### src/rtl/noc_rr_arbiter.sv
// Round-robin arbiter for one NoC output port: rotating priority, grant locked for a
// whole packet, with registered one-hot and binary grant outputs.
module noc_rr_arbiter #(
  parameter int N = 4,
  parameter int M = 2
) (
  input  logic         clk,
  input  logic         rst,
  input  logic [N-1:0] req,
  input  logic         out_ready,
  input  logic         out_last,
  output logic [N-1:0] gnt,
  output logic [M-1:0] gnt_idx,
  output logic         gnt_valid
);

  typedef enum logic {IDLE, LOCKED} state_t;

  state_t       state, state_nxt;
  logic [M-1:0] ptr, ptr_nxt;
  logic [N-1:0] gnt_nxt;
  logic [M-1:0] idx_nxt;
  logic         valid_nxt;

  logic         pick_found;
  logic [M-1:0] pick_idx;
  logic [N-1:0] pick_gnt;
  logic [N-1:0] probe;
  int           cand;
  logic         release_pkt;

  assign release_pkt = out_ready && out_last;

  // Rotating search from ptr; candidates wrap at N-1, so codes >= N never appear.
  always_comb begin
    pick_found = 1'b0;
    pick_idx   = '0;
    pick_gnt   = '0;
    probe      = '0;
    cand       = 0;
    for (int k = 0; k < N; k++) begin
      cand = int'(ptr) + k;
      if (cand >= N) cand = cand - N;
      probe = N'(1) << cand;
      if (!pick_found && ((req & probe) != '0)) begin
        pick_found = 1'b1;
        pick_idx   = M'(cand);
        pick_gnt   = probe;
      end
    end
  end

  always_ff @(posedge clk or posedge rst) begin
    if (rst) begin
      state     <= IDLE;
      ptr       <= '0;
      gnt       <= '0;
      gnt_idx   <= '0;
      gnt_valid <= 1'b0;
    end else begin
      state     <= state_nxt;
      ptr       <= ptr_nxt;
      gnt       <= gnt_nxt;
      gnt_idx   <= idx_nxt;
      gnt_valid <= valid_nxt;
    end
  end

  always_comb begin
    state_nxt = state;
    case (state)
      IDLE:    if (pick_found) state_nxt = LOCKED;
      LOCKED:  if (release_pkt) state_nxt = IDLE;
      default: state_nxt = IDLE;
    endcase
  end

  // Registered output values; requests are ignored entirely while a packet is locked.
  always_comb begin
    gnt_nxt   = gnt;
    idx_nxt   = gnt_idx;
    valid_nxt = gnt_valid;
    ptr_nxt   = ptr;
    case (state)
      IDLE: begin
        if (pick_found) begin
          gnt_nxt   = pick_gnt;
          idx_nxt   = pick_idx;
          valid_nxt = 1'b1;
        end else begin
          gnt_nxt   = '0;
          idx_nxt   = '0;
          valid_nxt = 1'b0;
        end
      end
      LOCKED: begin
        if (release_pkt) begin
          gnt_nxt   = '0;
          idx_nxt   = '0;
          valid_nxt = 1'b0;
          ptr_nxt   = (gnt_idx == M'(N - 1)) ? '0 : gnt_idx + M'(1);
        end
      end
      default: begin
        gnt_nxt   = '0;
        idx_nxt   = '0;
        valid_nxt = 1'b0;
      end
    endcase
  end

endmodule

### config.mk
export PLATFORM = asap7
export DESIGN_NAME = noc_rr_arbiter
export DESIGN_NICKNAME = d
export VERILOG_FILES = /design/src/rtl/noc_rr_arbiter.sv
export SDC_FILE = /design/constraint.sdc
export NUM_CORES = 1
export LEC_CHECK = 0
export BUFFER_PORTS_ARGS = -buffer_cell BUFx2_ASAP7_75t_R
export CORE_UTILIZATION = 50
export CORNER = BC
export CTS_CLUSTER_DIAMETER = 50
export CTS_CLUSTER_SIZE = 20
export DETAILED_ROUTE_END_ITERATION = 7
export GPL_TIMING_DRIVEN = 1
export HOLD_SLACK_MARGIN = 5.0
export PLACE_DENSITY_LB_ADDON = 0.1
export SYNTH_ARGS = -nofsm -noshare
export SYNTH_HDL_FRONTEND = slang
export SYNTH_SLANG_ARGS = --single-unit
export TNS_END_PERCENT = 1
### constraint.sdc
# times in ps, capacitances in fF
create_clock -name clk -period 140 [get_ports clk]
set_input_delay 7 -clock clk [delete_from_list [all_inputs] [get_ports clk]]
set_output_delay 7 -clock clk [all_outputs]
set_load 10 [all_outputs]
==> metrics.yaml, run 1 <==
cts_buffers: 3
clk_path_buf_depth: 2
fill_cells: 111
area_growth_pct: 29.2
cts_root_buf: "BUFx2"
cts.clk_slew.worst_paths_ps: 13
r2r_start: "ptr[0]$_DFFE_PP0P_"
hp-class: "input port to flip-flop"
powerDensity_mw_per_mm2: 59100
place_area_sq_um: 11.6
viasPerCell: 5.58
dr.first_iter.drc_count: 26
dpl.hpwl_um: 135
cts_resized: 0
fp.dieArea_sq_um: 40.5
synth_commonest_cells: "INVx1 (11), DFFASRHQNx1 (10), AO21x1 (7), OAI21x1 (6)"
yosys.area.top_type: "DFFASRHQNx1"
grt_setup_unrepaired: "yes"
synth_warnings: 1
synth.distinct_cells: 20
path_cells: "AND2x4, AO21x1, OAI21x1, AO32x1"
hold_start: "out_ready"
async_flop_share_pct: 100
finalSetupViolCount: 0
crit-reg2reg-capture: "gnt_idx[0]$_DFFE_PP0P_"
ant_nets: 0
cp_top_family: "flip-flops"
num_antenna_cells: 0
vdd_drop_max_uv: 14700
wire_per_inst_um: 1.29
path_max_fanout: 7
fin_nets: 109
synth_most_common_cell: "INVx1"
synth-seq-cells: 10
worstSetupPathType: "flip-flop to flip-flop"
io_buffers: 14
cp_slowest_cell: "DFFASRHQNx1"
grt_max_degree: 12
cp-end-kind: "flip-flop"
cp-start-kind: "flip-flop"
grt_pass1_vias: 687
min_to: "gnt_idx[0]$_DFFE_PP0P_"
relSlewSlack_pct: 81.0
vias: 720
dieHeight_um: 6.37
dr.pass1.iters: 2
fp-row-count: 15
clock.fmax_ghz: 7.28
tightestPinTransition_ps: 60.8
cts_sinks: 10
p_leak_uw: 0.00592
power_uw: 728
drive_gt1_share_pct: 37.4
drv_slew: 0
syn_avg_cell_area_sq_um: 0.142
status: "finished clean"
synth_top_cell_area_share_pct: 39.8
cpPeakStageDelay_ps: 57
overflow: 0
fin_util_pct: 70.4
coreArea_sq_um: 17.5
final_area_sq_um: 12.3
fin_tns_setup_ps: 0
die_w_um: 6.37
tritoncts: "built"
clock_skew_ps: 1.41
drcViolationCount: 0
place_congestion: 0.514
syn_area_sq_um: 9.54
ys.flop_type: "DFFASRHQNx1"
r2r_cells: 4
synth-seq-area-share_pct: 39.8
clock_latency_ps: 29
grtUsageTotal_pct: 5.71
hold_viol: 0
crit_buf_inv: 0
arrival_ps: 153
finalCritPeriodShare_pct: 98.1
grt_pass1_wl_um: 293
cp_data_required_time_ps: 155
hold_depth: 3
htreeDepth: 1
reg2reg_slack_ps: 3
fin_crit_ps: 137
wl_um: 167
syn_inst: 67
synth_area_leaders: "DFFASRHQNx1 (40%), OAI21x1 (7.3%), AO21x1 (6.4%)"
drv_cap: 0
start_util_pct: 54.5
io_pins: 15
[worst max path at each step]
stage | cells after the start | to | startpoint
finish | 4 | gnt_idx[0]$_DFFE_PP0P_ | ptr[0]$_DFFE_PP0P_
global route | 4 | gnt_idx[0]$_DFFE_PP0P_ | ptr[0]$_DFFE_PP0P_
CTS | 4 | gnt_idx[0]$_DFFE_PP0P_ | ptr[0]$_DFFE_PP0P_
detailed placement | 4 | gnt_idx[0]$_DFFE_PP0P_ | ptr[0]$_DFFE_PP0P_
global placement | 4 | gnt_idx[0]$_DFFE_PP0P_ | ptr[0]$_DFFE_PP0P_
floorplan | 4 | gnt[0]$_DFFE_PP0P_ | ptr[1]$_DFFE_PP0P_
[cell type report]
type                       count  area [sq um]  share of cell area (%)
clock buffer                   3         0.219                    1.78
inverter                      12         0.583                    4.73
multi-input combinational     40          4.53                    36.8
sequential                    10          3.79                    30.8
tap                           30         0.875                    7.10
tie                           10         0.437                    3.55
timing repair buffer          24          1.88                    15.3
[cells in the final DEF, fill, tap and decap left out, types with 2 or more instances in the layout]
cell type / n
BUFx2: 22
INVx1: 11
DFFASRHQNx1: 10
TIEHIx1: 10
AO21x1: 7
OAI21x1: 6
AOI21x1: 4
AO32x1: 4
NAND2x1: 4
BUFx3: 4
OA21x2: 3
AO221x1: 2
OR2x6: 2
OR3x1: 2
[kinds of logic after synthesis]
logic type,Yosys count,synth area share [%]
AOI/OAI and AO/OA,28,32.9
xor gates and xnor gates,1,1.68
buffers and inverters,16,12.2
DFF,10,39.8
other,1,0.459
and+or+nand+nor,11,13.0
[state kept, by name, summed over array words and instances, names as in the netlist]
register / cells
gnt: 4
gnt_idx: 2
ptr: 2
gnt_valid: 1
state: 1
[worst register-to-register path: stages, from the launching register on]
cell and delay [ps]:
DFFASRHQNx1 57, AND2x4 23, AO21x1 18, OAI21x1 8, AO32x1 18
[per-stage QoR]
stage          instances  hold WS (ps)  worst slack (ps)
3_5_place_dp         119          20.3              2.10
4_1_cts              128          5.51              1.58
5_1_grt              129          6.42           -0.0907
3_3_place_gp         119          20.2              3.30
2_1_floorplan         76          5.10              4.95
6_report             129          5.94              2.65
[power breakdown]
part           switching [uW]  total, uW  internal [uW]
registers                31.3        205            173
logic                     281        460            179
clock network            34.4       63.2           28.8
[timing repair]
action,CTS,global route
pin swaps,0,2
setup buffers,1,1
hold buffers,5,0
endpoints found under the hold margin,15,0
setup endpoints to repair,1,2
[layer usage]
metal	global-route usage (%)	up-vias	share of wire, %	routed length, um
M1	-	284	-	-
M2	12.3	375	38	64
M3	10.4	52	46	76
M4	2.76	9	12	20
M5	2.71	0	3.6	6
M6	0	0	0	0
M7	0	-	0	0
(Power assumes the default switching activity.)
==> inputs of run 2 (changes only) <==
--- a/config.mk
+++ b/config.mk
@@ -5,7 +5,7 @@
 export SDC_FILE = /design/constraint.sdc
 export NUM_CORES = 1
 export LEC_CHECK = 0
-export BUFFER_PORTS_ARGS = -buffer_cell BUFx2_ASAP7_75t_R
+export BUFFER_PORTS_ARGS = -buffer_cell BUFx4_ASAP7_75t_R
 export CORE_UTILIZATION = 50
 export CORNER = BC
 export CTS_CLUSTER_DIAMETER = 50
==> metrics.yaml, run 2 (synthesis results as in run 1) <==
drive_gt1_share_pct: 36.1  # was 37.4%
clkPwrFrac_pct: 8.3  # was 8.7%
fin_util_pct: 71.9  # was 70.4%
worstSetupPathType: "flip-flop to flip-flop"  # unchanged
cpPeakStageDelay_ps: 55  # was 57 ps
place_area_sq_um: 12.1  # was 11.6 sq um
area_growth_pct: 32.0  # was 29.2%
fp.dieArea_sq_um: 40.5  # unchanged
fin_crit_ps: 139  # was 137 ps
grt_max_degree: 12  # unchanged
grt_pass1_vias: 658  # was 687
io_buffers: 14  # unchanged
cp_slowest_cell: "DFFASRHQNx1"  # unchanged
p_comb_share_pct: 64.6  # was 63.2%
cts_buffers: 3  # unchanged
io_pins: 15  # unchanged
tritoncts: "built"  # unchanged
cts_root_buf: "BUFx2"  # unchanged
clock_skew_ps: 1.92  # was 1.41 ps
grt_setup_unrepaired: "yes"  # unchanged
cp_data_required_time_ps: 155  # about the same
hp-class: "input port to asynchronous set/reset pin"  # was input port to flip-flop
powerDensity_mw_per_mm2: 59900  # was 59100 mW/mm^2
grt_pass1_wl_um: 278  # was 293 um
power_uw: 753  # was 728 uW
dr.first_iter.drc_count: 12  # was 26
clock_latency_ps: 29  # about the same
p_leak_uw: 0.00627  # was 0.00592 uW
p_seq_share_pct: 27.0  # was 28.1%
crit-reg2reg-capture: "gnt_idx[0]$_DFFE_PP0P_"  # unchanged
hold_viol: 0  # unchanged
num_antenna_cells: 0  # unchanged
r2r_cells: 4  # unchanged
cts_sinks: 10  # unchanged
viasPerCell: 5.57  # was 5.58
clk_path_buf_depth: 2  # unchanged
die_w_um: 6.37  # unchanged
finalSetupViolCount: 0  # unchanged
reg2reg_slack_ps: 1  # was 3 ps
dpl.hpwl_um: 133  # was 135 um
cts_resized: 0  # unchanged
relSlewSlack_pct: 81.2  # was 81.0%
finalCritPeriodShare_pct: 99.0  # was 98.1%
path_cells: "BUFx3, AO221x1, OAI21x1, AO32x1"  # was AND2x4, AO21x1, OAI21x1, AO32x1
wl_um: 166  # was 167 um
htreeDepth: 1  # unchanged
reg.largest.list: "gnt: 4 flops, gnt_idx: 2 flops, ptr: 2 flops"  # unchanged
arrival_ps: 153  # about the same
fill_cells: 95  # was 111
vdd_drop_max_uv: 17000  # was 14700 uV
drv_slew: 0  # unchanged
clock.fmax_ghz: 7.21  # was 7.28 GHz
grtUsageTotal_pct: 5.42  # was 5.71%
status: "finished clean"  # unchanged
fp-row-count: 15  # unchanged
start_util_pct: 54.5  # unchanged
drv_cap: 0  # unchanged
dr.pass1.iters: 4  # was 2
fin_tns_setup_ps: 0  # unchanged
layout_commonest_cell: "BUFx4"  # was BUFx2
coreArea_sq_um: 17.5  # unchanged
top_register: "gnt"  # unchanged
ant_nets: 0  # unchanged
holdWs_ps: 6.61  # was 5.94 ps
drcViolationCount: 0  # unchanged
r2r_start: "ptr[0]$_DFFE_PP0P_"  # unchanged
place_congestion: 0.497  # was 0.514
path_max_fanout: 6  # was 7
switching_share_pct: 46.2  # was 47.7%
cts.clk_slew.worst_paths_ps: 13  # about the same
internal-power_uw: 405  # was 381 uW
final_cell_mix: "BUFx4 (14), INVx1 (11), DFFASRHQNx1 (10), TIEHIx1 (10), AO21x1 (7)"  # was BUFx2 (22), INVx1 (11), DFFASRHQNx1 (10), TIEHIx1 (10), AO21x1 (7)
cp-end-kind: "flip-flop"  # unchanged
wire_per_inst_um: 1.31  # was 1.29 um
multi_input_area_sq_um: 4.53  # unchanged
largest_register_ff_count: 4  # unchanged
seq_area_sq_um: 3.79  # unchanged
cp-start-kind: "flip-flop"  # unchanged
dieHeight_um: 6.37  # unchanged
overflow: 0  # unchanged
fin_nets: 107  # was 109
switchingPower_uw: 348  # was 347 uW
final_area_sq_um: 12.6  # was 12.3 sq um
vias: 708  # was 720
tightestPinTransition_ps: 60.2  # was 60.8 ps
==> run 2: worst max-delay path, delay by kind of cell, from the launching register on <==
kind                   cells  cell delay (ps)
AO/OA/AOI/OAI              3               47
buffers and inverters      1               22
flip-flops                 1               55
==> run 2: per-stage QoR <==
stage / worst slack (ps) / std cells
3_3_place_gp: 6.62 / 120
6_report: 1.35 / 127
4_1_cts: 1.04 / 126
3_5_place_dp: 4.24 / 120
2_1_floorplan: 4.95 / 76
5_1_grt: -1.75 / 127
==> run 2: repair_timing <==
action | CTS | global route
hold buffers | 3 | 0
endpoints found under the hold margin | 12 | 0
setup endpoints to repair | 0 | 1
setup buffers | 0 | 1
==> run 2: worst max path at each step <==
stage                                  start                     end  slack (ps)  depth (start not counted)
after floorplan           ptr[1]$_DFFE_PP0P_      gnt[0]$_DFFE_PP0P_           5                          4
after global placement    ptr[0]$_DFFE_PP0P_  gnt_idx[0]$_DFFE_PP0P_           7                          4
after detailed placement  ptr[0]$_DFFE_PP0P_  gnt_idx[0]$_DFFE_PP0P_           4                          4
after CTS                 ptr[0]$_DFFE_PP0P_  gnt_idx[0]$_DFFE_PP0P_           1                          4
after global routing      ptr[0]$_DFFE_PP0P_  gnt_idx[0]$_DFFE_PP0P_          -2                          4
final                     ptr[0]$_DFFE_PP0P_  gnt_idx[0]$_DFFE_PP0P_           1                          4
==> run 2: layer usage <==
layer,wire length [um],track usage (%)
M7,0,0
M6,0,0
M5,7,3.02
M4,20,3.16
M3,77,9.39
M2,60,11.4
==> run 2: final cells by class <==
class | instances | area share [%]
clock buffer | 3 | 1.74
tie | 10 | 3.48
tap | 30 | 6.95
multi-input combinational | 40 | 36.0
sequential | 10 | 30.1
timing repair buffer | 22 | 17.0
inverter | 12 | 4.64
==> run 2: power by group through the flow <==
stage | sequential, uW | combinational, uW | clock (uW)
floorplan | 216 | 368 | 0
global placement | 206 | 478 | 0
detailed placement | 207 | 479 | 0
CTS | 205 | 482 | 62.8
global route | 207 | 503 | 65.4
finish | 204 | 487 | 62.8
==> inputs of run 3 (changes only) <==
--- a/config.mk
+++ b/config.mk
@@ -5,8 +5,11 @@
 export SDC_FILE = /design/constraint.sdc
 export NUM_CORES = 1
 export LEC_CHECK = 0
+export ABC_AREA = 1
 export BUFFER_PORTS_ARGS = -buffer_cell BUFx4_ASAP7_75t_R
-export CORE_UTILIZATION = 50
+export CELL_PAD_IN_SITES_DETAIL_PLACEMENT = 0
+export CELL_PAD_IN_SITES_GLOBAL_PLACEMENT = 1
+export CORE_UTILIZATION = 46
 export CORNER = BC
 export CTS_CLUSTER_DIAMETER = 50
 export CTS_CLUSTER_SIZE = 20
==> constraint.sdc (replaced) <==
# times in ps, capacitances in fF
create_clock -name clk -period 130 [get_ports clk]
set_input_delay 6.5 -clock clk [delete_from_list [all_inputs] [get_ports clk]]
set_output_delay 6.5 -clock clk [all_outputs]
set_load 10 [all_outputs]
==> metrics.yaml, run 3 <==
status: "finished, violations left"  # was finished clean
violations: "negative setup slack"
final_cell_mix: "NAND2x1 (29), INVx1 (20), BUFx3 (18)"  # was BUFx4 (14), INVx1 (11), DFFASRHQNx1 (10), TIEHIx1 (10), AO21x1 (7)
drcViolationCount: 0  # unchanged
cts_root_buf: "BUFx2"  # unchanged
p_leak_uw: 0.0131  # was 0.00627 uW
viasPerCell: 5.07  # was 5.57
grt_pass1_vias: 1112  # was 658
hold_viol: 0  # unchanged
dr.pass1.iters: 2  # was 4
dieHeight_um: 7.87  # was 6.37 um
grt_setup_unrepaired: "yes"  # unchanged
synth_most_common_cell: "NAND2x1"  # was INVx1
path_max_fanout: 6  # unchanged
ys.flop_type: "DFFASRHQNx1"  # unchanged
holdWs_ps: 5.81  # was 6.61 ps
io_pins: 15  # unchanged
drv_slew: 0  # unchanged
r2r_start: "ptr[0]$_DFFE_PP0P_"  # unchanged
grt_pass1_wl_um: 487  # was 278 um
wl_um: 274  # was 166 um
worstSetupPathType: "flip-flop to flip-flop"  # unchanged
syn_area_sq_um: 15.8  # was 9.54 sq um
cp_data_required_time_ps: 146  # was 155 ps
cp_slowest_cell: "DFFASRHQNx1"  # unchanged
reg.largest.list: "gnt: 4 flops, gnt_idx: 2 flops, ptr: 2 flops"  # unchanged
htreeDepth: 1  # unchanged
cpPeakStageDelay_ps: 46  # was 55 ps
synth_area_leaders: "DFFASRHQNx1 (24%), NAND2x1 (17%), NAND3x1 (7.1%)"  # was DFFASRHQNx1 (40%), OAI21x1 (7.3%), AO21x1 (6.4%)
yosys.area.top_type: "DFFASRHQNx1"  # unchanged
dr.first_iter.drc_count: 25  # was 12
synth-seq-area-share_pct: 23.9  # was 39.8%
grtUsageTotal_pct: 6.29  # was 5.42%
tritoncts: "built"  # unchanged
tightestPinTransition_ps: 60.9  # was 60.2 ps
powerDensity_mw_per_mm2: 75500  # was 59900 mW/mm^2
path_cells: "BUFx6f, BUFx6f, NAND3x1, NAND2x1, NOR2x2, NAND3x2, BUFx6f, NOR3x1, OAI21x1, NAND2x1"  # was BUFx3, AO221x1, OAI21x1, AO32x1
finalCritPeriodShare_pct: 151  # was 99.0%
fin_nets: 179  # was 107
fin_util_pct: 65.7  # was 71.9%
ant_nets: 0  # unchanged
fp.dieArea_sq_um: 61.9  # was 40.5 sq um
wire_per_inst_um: 1.29  # was 1.31 um
drv_cap: 0  # unchanged
crit_top_cell: "BUFx6f"
cts.clk_slew.worst_paths_ps: 15  # was 13 ps
arrival_ps: 213  # was 153 ps
fin_tns_setup_ps: -518  # was 0 ps
hp-class: "input port to asynchronous set/reset pin"  # unchanged
relSlewSlack_pct: 81.0  # was 81.2%
layout_commonest_cell: "NAND2x1"  # was BUFx4
fin_crit_ps: 197  # was 139 ps
die_w_um: 7.87  # was 6.37 um
vdd_drop_max_uv: 38300  # was 17000 uV
place_area_sq_um: 20.2  # was 12.1 sq um
coreArea_sq_um: 33.1  # was 17.5 sq um
place_congestion: 0.476  # was 0.497
drive_gt1_share_pct: 42.9  # was 36.1%
multi_input_area_sq_um: 10.5  # was 4.53 sq um
async_flop_share_pct: 100  # unchanged
clock_skew_ps: 1.81  # was 1.92 ps
top_register: "gnt"  # unchanged
clk_path_buf_depth: 2  # unchanged
overflow: 0  # unchanged
clock_latency_ps: 29  # about the same
final_area_sq_um: 21.7  # was 12.6 sq um
dpl.hpwl_um: 235  # was 133 um
io_buffers: 14  # unchanged
cp-start-kind: "flip-flop"  # unchanged
cp-end-kind: "flip-flop"  # unchanged
largest_register_ff_count: 4  # unchanged
num_antenna_cells: 0  # unchanged
syn_avg_cell_area_sq_um: 0.130  # was 0.142 sq um
seq_area_sq_um: 3.79  # unchanged
cts_buffers: 3  # unchanged
synth.distinct_cells: 24  # was 20
grt_max_degree: 11  # was 12
startpoint: "ptr[0]$_DFFE_PP0P_"  # unchanged
vias: 1074  # was 708
syn_inst: 122  # was 67
fp-row-count: 21  # was 15
synth_warnings: 1  # unchanged
synth_commonest_cells: "NAND2x1 (31), INVx1 (21), DFFASRHQNx1 (10)"  # was INVx1 (11), DFFASRHQNx1 (10), AO21x1 (7), OAI21x1 (6)
cts_sinks: 10  # unchanged
synth-seq-cells: 10  # unchanged
synth_top_cell_area_share_pct: 23.9  # was 39.8%
fill_cells: 194  # was 95
start_util_pct: 47.9  # was 54.5%
power_uw: 1640  # was 753 uW
area_growth_pct: 37.1  # was 32.0%
clock.fmax_ghz: 5.08  # was 7.21 GHz
finalSetupViolCount: 8  # was 0
worst_slack_ps: -66.8  # was 1.35 ps
[run 3: stage by stage]
| step | setup WS [ps] | cells |
|---|---|---|
| after floorplan | -69.1 | 131 |
| after global placement | -71.4 | 203 |
| final | -66.8 | 212 |
| after global routing | -74.8 | 212 |
| after CTS | -68.0 | 211 |
| after detailed placement | -72.4 | 203 |
[run 3: kinds of logic (layout without fill, tap and decap cells)]
family	Yosys count	in the layout	synth area share [%]
buffers and inverters	29	68	12.8
DFF	10	10	23.9
and+or+nand+nor	61	61	47.5
other	1	10	0.276
xor gates and xnor gates	2	2	2.02
AOI/OAI and AO/OA	19	19	13.5
[run 3: what timing repair did]
action                                 CTS  global route
endpoints found under the hold margin   10             0
hold buffers                             1             0
resized for setup                        8             2
pin swaps                               21             2
setup endpoints to repair                8            10
setup buffers                            3             1
[run 3: layer usage]
metal | GRT usage [%] | wire (um) | part of all wire (%)
M3 | 13.2 | 139 | 51
M6 | 0 | 0 | 0
M7 | 0 | 0 | 0
M5 | 1.66 | 11 | 4.0
M4 | 1.88 | 16 | 5.8
M2 | 13.8 | 106 | 39
[run 3: final timing paths]
path	endpoint	slack, ps	cells after the start
worst max-delay path	gnt[2]$_DFFE_PP0P_	-67	10
worst min-delay path	gnt_idx[1]$_DFFE_PP0P_	6	3
worst max register to register	gnt[2]$_DFFE_PP0P_	-67	10
worst min register to register	gnt_valid$_DFFE_PP0P_	38	1
max in group asynchronous	ptr[0]$_DFFE_PP0P_	113	3
min in group clk	ptr[0]$_DFFE_PP0P_	12	3
[run 3: power by group]
part	internal (uW)	total (uW)	switching, uW
sequential	171	200	28.6
clock	65.2	106	41.0
combinational	538	1330	797
total	774	1640	867
[run 3: worst max-delay path: cells and delay by family, from the launching register on]
| family | cells | cell delay, ps |
|---|---|---|
| AO/OA/AOI/OAI | 1 | 9 |
| flip-flops | 1 | 46 |
| AND/OR/NAND/NOR | 6 | 67 |
| buffers and inverters | 3 | 56 |
[run 3: cell type report]
type,count,area share (%)
tap,42,5.64
clock buffer,4,1.81
timing repair buffer,39,18.9
inverter,25,5.91
tie,10,2.01
sequential,10,17.4
multi-input combinational,82,48.3
